<file path="src/rtl/alu_seq_pkg.sv">
// Shared opcode and state definitions for the ALU op sequencer slice.
// Opcode value doubles as the bit index of the unit enable it selects.
package alu_seq_pkg;

    localparam logic [1:0] OP_AND = 2'd0;
    localparam logic [1:0] OP_OR  = 2'd1;
    localparam logic [1:0] OP_NOR = 2'd2;
    localparam logic [1:0] OP_XOR = 2'd3;

    typedef enum logic [1:0] {
        S_IDLE = 2'd0,
        S_READ = 2'd1,
        S_EXEC = 2'd2,
        S_WB   = 2'd3
    } seq_state_t;

endpackage

</file>
<file path="src/rtl/seq_regfile.sv">
// Small register file: one write port, two operand read ports and a debug read port.
// All reads are combinational; the sequencer registers the operand reads itself.
module seq_regfile #(
    parameter int DATA_W = 4,
    parameter int NREG   = 4,
    parameter int REG_AW = 2
) (
    input  logic              clk,
    input  logic              rst_n,
    input  logic              we,
    input  logic [REG_AW-1:0] waddr,
    input  logic [DATA_W-1:0] wdata,
    input  logic [REG_AW-1:0] raddr1,
    input  logic [REG_AW-1:0] raddr2,
    output logic [DATA_W-1:0] rdata1,
    output logic [DATA_W-1:0] rdata2,
    input  logic [REG_AW-1:0] dbg_addr,
    output logic [DATA_W-1:0] dbg_data
);

    logic [DATA_W-1:0] regs [NREG];

    // One register per entry so a reset clears the whole file at once.
    for (genvar gi = 0; gi < NREG; gi++) begin : g_reg
        logic [DATA_W-1:0] q_reg;

        always_ff @(posedge clk or negedge rst_n) begin
            if (!rst_n) begin
                q_reg <= '0;
            end else if (we && (waddr == REG_AW'(gi))) begin
                q_reg <= wdata;
            end
        end

        assign regs[gi] = q_reg;
    end

    assign rdata1   = regs[raddr1];
    assign rdata2   = regs[raddr2];
    assign dbg_data = regs[dbg_addr];

endmodule

</file>
<file path="src/rtl/alu_op_sequencer.sv">
// Four-phase controller (IDLE/READ/EXEC/WB) driving an external bank of enable-gated
// logic units and writing the OR-combined unit result back into its register file.
module alu_op_sequencer
    import alu_seq_pkg::*;
#(
    parameter int DATA_W = 4,
    parameter int NREG   = 4,
    parameter int REG_AW = 2,
    parameter int NOPS   = 4
) (
    input  logic              clk,
    input  logic              rst_n,
    input  logic              instr_valid,
    output logic              instr_ready,
    input  logic [1:0]        instr_op,
    input  logic [REG_AW-1:0] instr_rd,
    input  logic [REG_AW-1:0] instr_rs1,
    input  logic [REG_AW-1:0] instr_rs2,
    output logic [NOPS-1:0]   op_en,
    output logic [DATA_W-1:0] op_a,
    output logic [DATA_W-1:0] op_b,
    input  logic [DATA_W-1:0] op_result,
    output logic              wb_valid,
    output logic [REG_AW-1:0] wb_addr,
    output logic [DATA_W-1:0] wb_data,
    output logic              busy,
    input  logic [REG_AW-1:0] dbg_addr,
    output logic [DATA_W-1:0] dbg_data
);

    seq_state_t        state_reg;
    logic [1:0]        op_reg;
    logic [REG_AW-1:0] rd_reg;
    logic [REG_AW-1:0] rs1_reg;
    logic [REG_AW-1:0] rs2_reg;
    logic [NOPS-1:0]   op_en_reg;
    logic [DATA_W-1:0] op_a_reg;
    logic [DATA_W-1:0] op_b_reg;
    logic [DATA_W-1:0] result_reg;
    logic              wb_valid_reg;
    logic [REG_AW-1:0] wb_addr_reg;
    logic [DATA_W-1:0] rf_rdata1;
    logic [DATA_W-1:0] rf_rdata2;

    // The write lands at the end of WB, so the earliest following READ sees it.
    seq_regfile #(
        .DATA_W (DATA_W),
        .NREG   (NREG),
        .REG_AW (REG_AW)
    ) u_regfile (
        .clk      (clk),
        .rst_n    (rst_n),
        .we       (state_reg == S_WB),
        .waddr    (wb_addr_reg),
        .wdata    (result_reg),
        .raddr1   (rs1_reg),
        .raddr2   (rs2_reg),
        .rdata1   (rf_rdata1),
        .rdata2   (rf_rdata2),
        .dbg_addr (dbg_addr),
        .dbg_data (dbg_data)
    );

    always_ff @(posedge clk or negedge rst_n) begin
        if (!rst_n) begin
            state_reg    <= S_IDLE;
            op_reg       <= '0;
            rd_reg       <= '0;
            rs1_reg      <= '0;
            rs2_reg      <= '0;
            op_en_reg    <= '0;
            op_a_reg     <= '0;
            op_b_reg     <= '0;
            result_reg   <= '0;
            wb_valid_reg <= 1'b0;
            wb_addr_reg  <= '0;
        end else begin
            wb_valid_reg <= 1'b0;
            case (state_reg)
                S_IDLE: begin
                    if (instr_valid) begin
                        op_reg    <= instr_op;
                        rd_reg    <= instr_rd;
                        rs1_reg   <= instr_rs1;
                        rs2_reg   <= instr_rs2;
                        state_reg <= S_READ;
                    end
                end
                S_READ: begin
                    op_a_reg  <= rf_rdata1;
                    op_b_reg  <= rf_rdata2;
                    op_en_reg <= NOPS'(1) << op_reg;
                    state_reg <= S_EXEC;
                end
                S_EXEC: begin
                    // Result is captured and presented as the write-back in the same edge.
                    result_reg   <= op_result;
                    wb_addr_reg  <= rd_reg;
                    wb_valid_reg <= 1'b1;
                    op_en_reg    <= '0;
                    state_reg    <= S_WB;
                end
                S_WB: begin
                    state_reg <= S_IDLE;
                end
                default: begin
                    state_reg <= S_IDLE;
                end
            endcase
        end
    end

    assign instr_ready = (state_reg == S_IDLE);
    assign busy        = (state_reg != S_IDLE);
    assign op_en       = op_en_reg;
    assign op_a        = op_a_reg;
    assign op_b        = op_b_reg;
    assign wb_valid    = wb_valid_reg;
    assign wb_addr     = wb_addr_reg;
    assign wb_data     = result_reg;

endmodule

</file>
<file path="config.mk">
export PLATFORM = ihp-sg13g2
export DESIGN_NAME = alu_op_sequencer
export DESIGN_NICKNAME = d
export VERILOG_FILES = /design/src/rtl/alu_seq_pkg.sv /design/src/rtl/seq_regfile.sv /design/src/rtl/alu_op_sequencer.sv
export SDC_FILE = /design/constraint.sdc
export NUM_CORES = 1
export LEC_CHECK = 0
export ABC_AREA = 1
export BUFFER_PORTS_ARGS = -buffer_cell sg13g2_buf_4
export CORE_MARGIN = 20
export CORE_UTILIZATION = 40
export DETAILED_ROUTE_END_ITERATION = 16
export PLACE_DENSITY = 0.62
export SLEW_MARGIN = 20
export SYNTH_ARGS = -nofsm -noshare
export SYNTH_HDL_FRONTEND = slang
export SYNTH_SLANG_ARGS = --single-unit
</file>
<file path="constraint.sdc">
create_clock -name clk -period 1.2 [get_ports clk]
set_input_delay 0.24 -clock clk [delete_from_list [all_inputs] [get_ports clk]]
set_output_delay 0.24 -clock clk [all_outputs]
set_load 0.03 [all_outputs]
</file>
==> run metrics <==
status complete, no violations; Hold Path Origin instr_op[0]; WP data required 0.96 ns; reg2reg path depth 5; routed wire length 7.227 mm; post-synth top area cell dfrbpq_1; nets@finish 352; Area growth, synth to finish 18.92%; min cycle time layout 1.081 ns; post-DP HPWL 5.755 mm; H-Tree Depth 3; total routing usage reported by global routing 5.310%; port buffer count 41; RR Endpoint rs2_reg[1]; post-synth top area share 54.10%; Rel. slew slack 91.01%; grt total ovfl 0; n_taps 0; f_max 0.9252 GHz; WHS Path Cells 3; fraction of layout cells with a size suffix above 1 20.24%; VDD IR max 11.59 mV; CTS Sinks 45; Post-CTS Setup Inserts 0; max-fanout violation count 0; Setup TNS 0 ns; CTS-repair resized insts 0; Hold Vio Cnt, Final 0; main area contributors after synthesis dfrbpq_1 (54%), nand2_1 (16%), a21oi_1 (4.7%); post-layout util 51.12%; Worst Setup End Kind primary output; Pins Over Slew Limit 0; IO Pins 42; number of fillers in the final layout 586; Pwr Density 1260 mW/mm²; Final Skew 0.005118 ns; CP max stage delay 0.24 ns; RSZ-0062 raised after global routing false; Starting Density 42.99%; Seq/Total Area, Yosys 54.10%; Max FO, Critical Path 4; Max-Cap Viols 0; r2r setup slk 0.34 ns; global placement routability congestion 0.5141; register bit total from synthesis 45; first-pass GRT wire length 11.60 mm; post-synthesis cell count 275; Pre-antenna DRT Iters 4; most common cell after layout, fill and taps aside nand2_1; post-route ant nets 0; syn_area_per_cell 14.82 µm²; max reg flops 16; DRC Markers 0; Post-Syn Nets 292; ANT cells 0; Pleak 310.4 nW; worst skew pair latency 0.24 ns; worst min-delay path endpoint op_reg[0]; R2R Path Start state_reg[1]; Die X 140.9 µm; die footprint 0.01986 mm²; Die H 140.9 µm; Synth Cell Area 0.004075 mm²; CP max stage cell dfrbpq_1; final setup vio count 0; Worst EP arrival 0.84 ns; CTS tree done; DRT iter0 DRCs 63; post-DR wirelength/cell 21.51 µm; worst min path class input pin to flop; Clock Path Buffers 2; CTS buffer count 9; vias 1,764; Netlist cell types 18; Clock transition at path regs 0.05 ns; Worst Max-Slew Pin Slew 0.2253 ns; Vias/cell 5.250; Startpoint Class flop; vias in the first global route 1,860; Hold-fix buffers, CTS 0; clk root buf buf_4; row count 25; period utilization 90.07%; initial antenna violation count 0; Ys Warns 1; crit-path cells nand2_1 > a22oi_1 > buf_4; largest net degree at the start of global routing 9; core area 0.009480 mm²; most frequent cells in the layout nand2_1 (89), buf_4 (50), dfrbpq_1 (45); critical path class flop to primary output
==> where the power goes <==
group | switching [mW] | internal [mW]
combinational | 1.27 | 0.872
clock | 0.335 | 0.283
sequential | 0.377 | 2.97
total | 1.98 | 4.12
==> synthesized netlist by cell type <==
library cell  count
buf_2             3
mux2_1            1
o21ai_1          21
buf_8             2
nor2b_1           8
a21oi_1          21
inv_1            34
a22oi_1           4
nand2_2           8
nand2_1          89
nor2_1           17
buf_4             1
inv_8             1
nor2_2            4
dfrbpq_1         45
nand3_1          12
nor3_2            2
inv_4             2
==> routing by layer <==
metal   routed length (µm)  up-vias  global-route usage [%]
Metal4                   2        0                       0
Metal5                   0        -                       0
Metal1                   -     1025                       -
Metal3                3360        2                   9.031
Metal2                3863      737                   12.63
==> critical path: cells and delay by family, from the launching register on <==
kind | cells | cell delay [ns]
buffers and inverters | 1 | 0.15
AND/OR/NAND/NOR | 1 | 0.08
AO/OA/AOI/OAI | 1 | 0.13
flip-flops | 1 | 0.24
==> worst max path at each step <==
stage                                      startpoint     endpoint  slack (ns)  depth (start not counted)
final                     u_regfile.g_reg[2].q_reg[2]  dbg_data[2]        0.12                          3
after global routing      u_regfile.g_reg[2].q_reg[2]  dbg_data[2]        0.05                          3
after CTS                 u_regfile.g_reg[2].q_reg[2]  dbg_data[2]        0.11                          3
after detailed placement                  dbg_addr[0]  dbg_data[2]        0.17                          5
after global placement                    dbg_addr[0]  dbg_data[2]        0.18                          5
after floorplan                           dbg_addr[0]  dbg_data[0]        0.22                          4
==> area by class of cell <==
| type | instances | area (µm²) | area share, % |
|---|---|---|---|
| clock buffers | 9 | 130.6 | 2.696 |
| clock inverters | 3 | 16.33 | 0.3370 |
| inverters | 37 | 225.0 | 4.642 |
| multi-input cells | 187 | 1557 | 32.12 |
| flip-flops and latches | 45 | 2205 | 45.49 |
| repair buffers | 55 | 713.1 | 14.71 |
==> per-stage QoR <==
step / total power [mW] / setup WS [ns] / hold WS (ns) / area [µm²] / instances
global route: 6.515 / 0.05129 / 0.1438 / 4846 / 336
floorplan: 4.760 / 0.2226 / 0.2704 / 4075 / 275
finish: 6.105 / 0.1192 / 0.1693 / 4846 / 336
detailed placement: 5.558 / 0.1721 / 0.2867 / 4699 / 324
global placement: 5.527 / 0.1815 / 0.2798 / 4699 / 324
CTS: 6.179 / 0.1088 / 0.1614 / 4846 / 336
==> cells by family (layout without fill, tap and decap cells) <==
logic type	Yosys count	in the layout	share of synthesized area, %
AOI/OAI and AO/OA	46	46	10.42
buffers and inverters	43	104	7.703
DFF	45	45	54.10
muxes	1	1	0.4453
and+or+nand+nor	140	140	27.34
No activity file was read; power rests on OpenSTA's default activity.
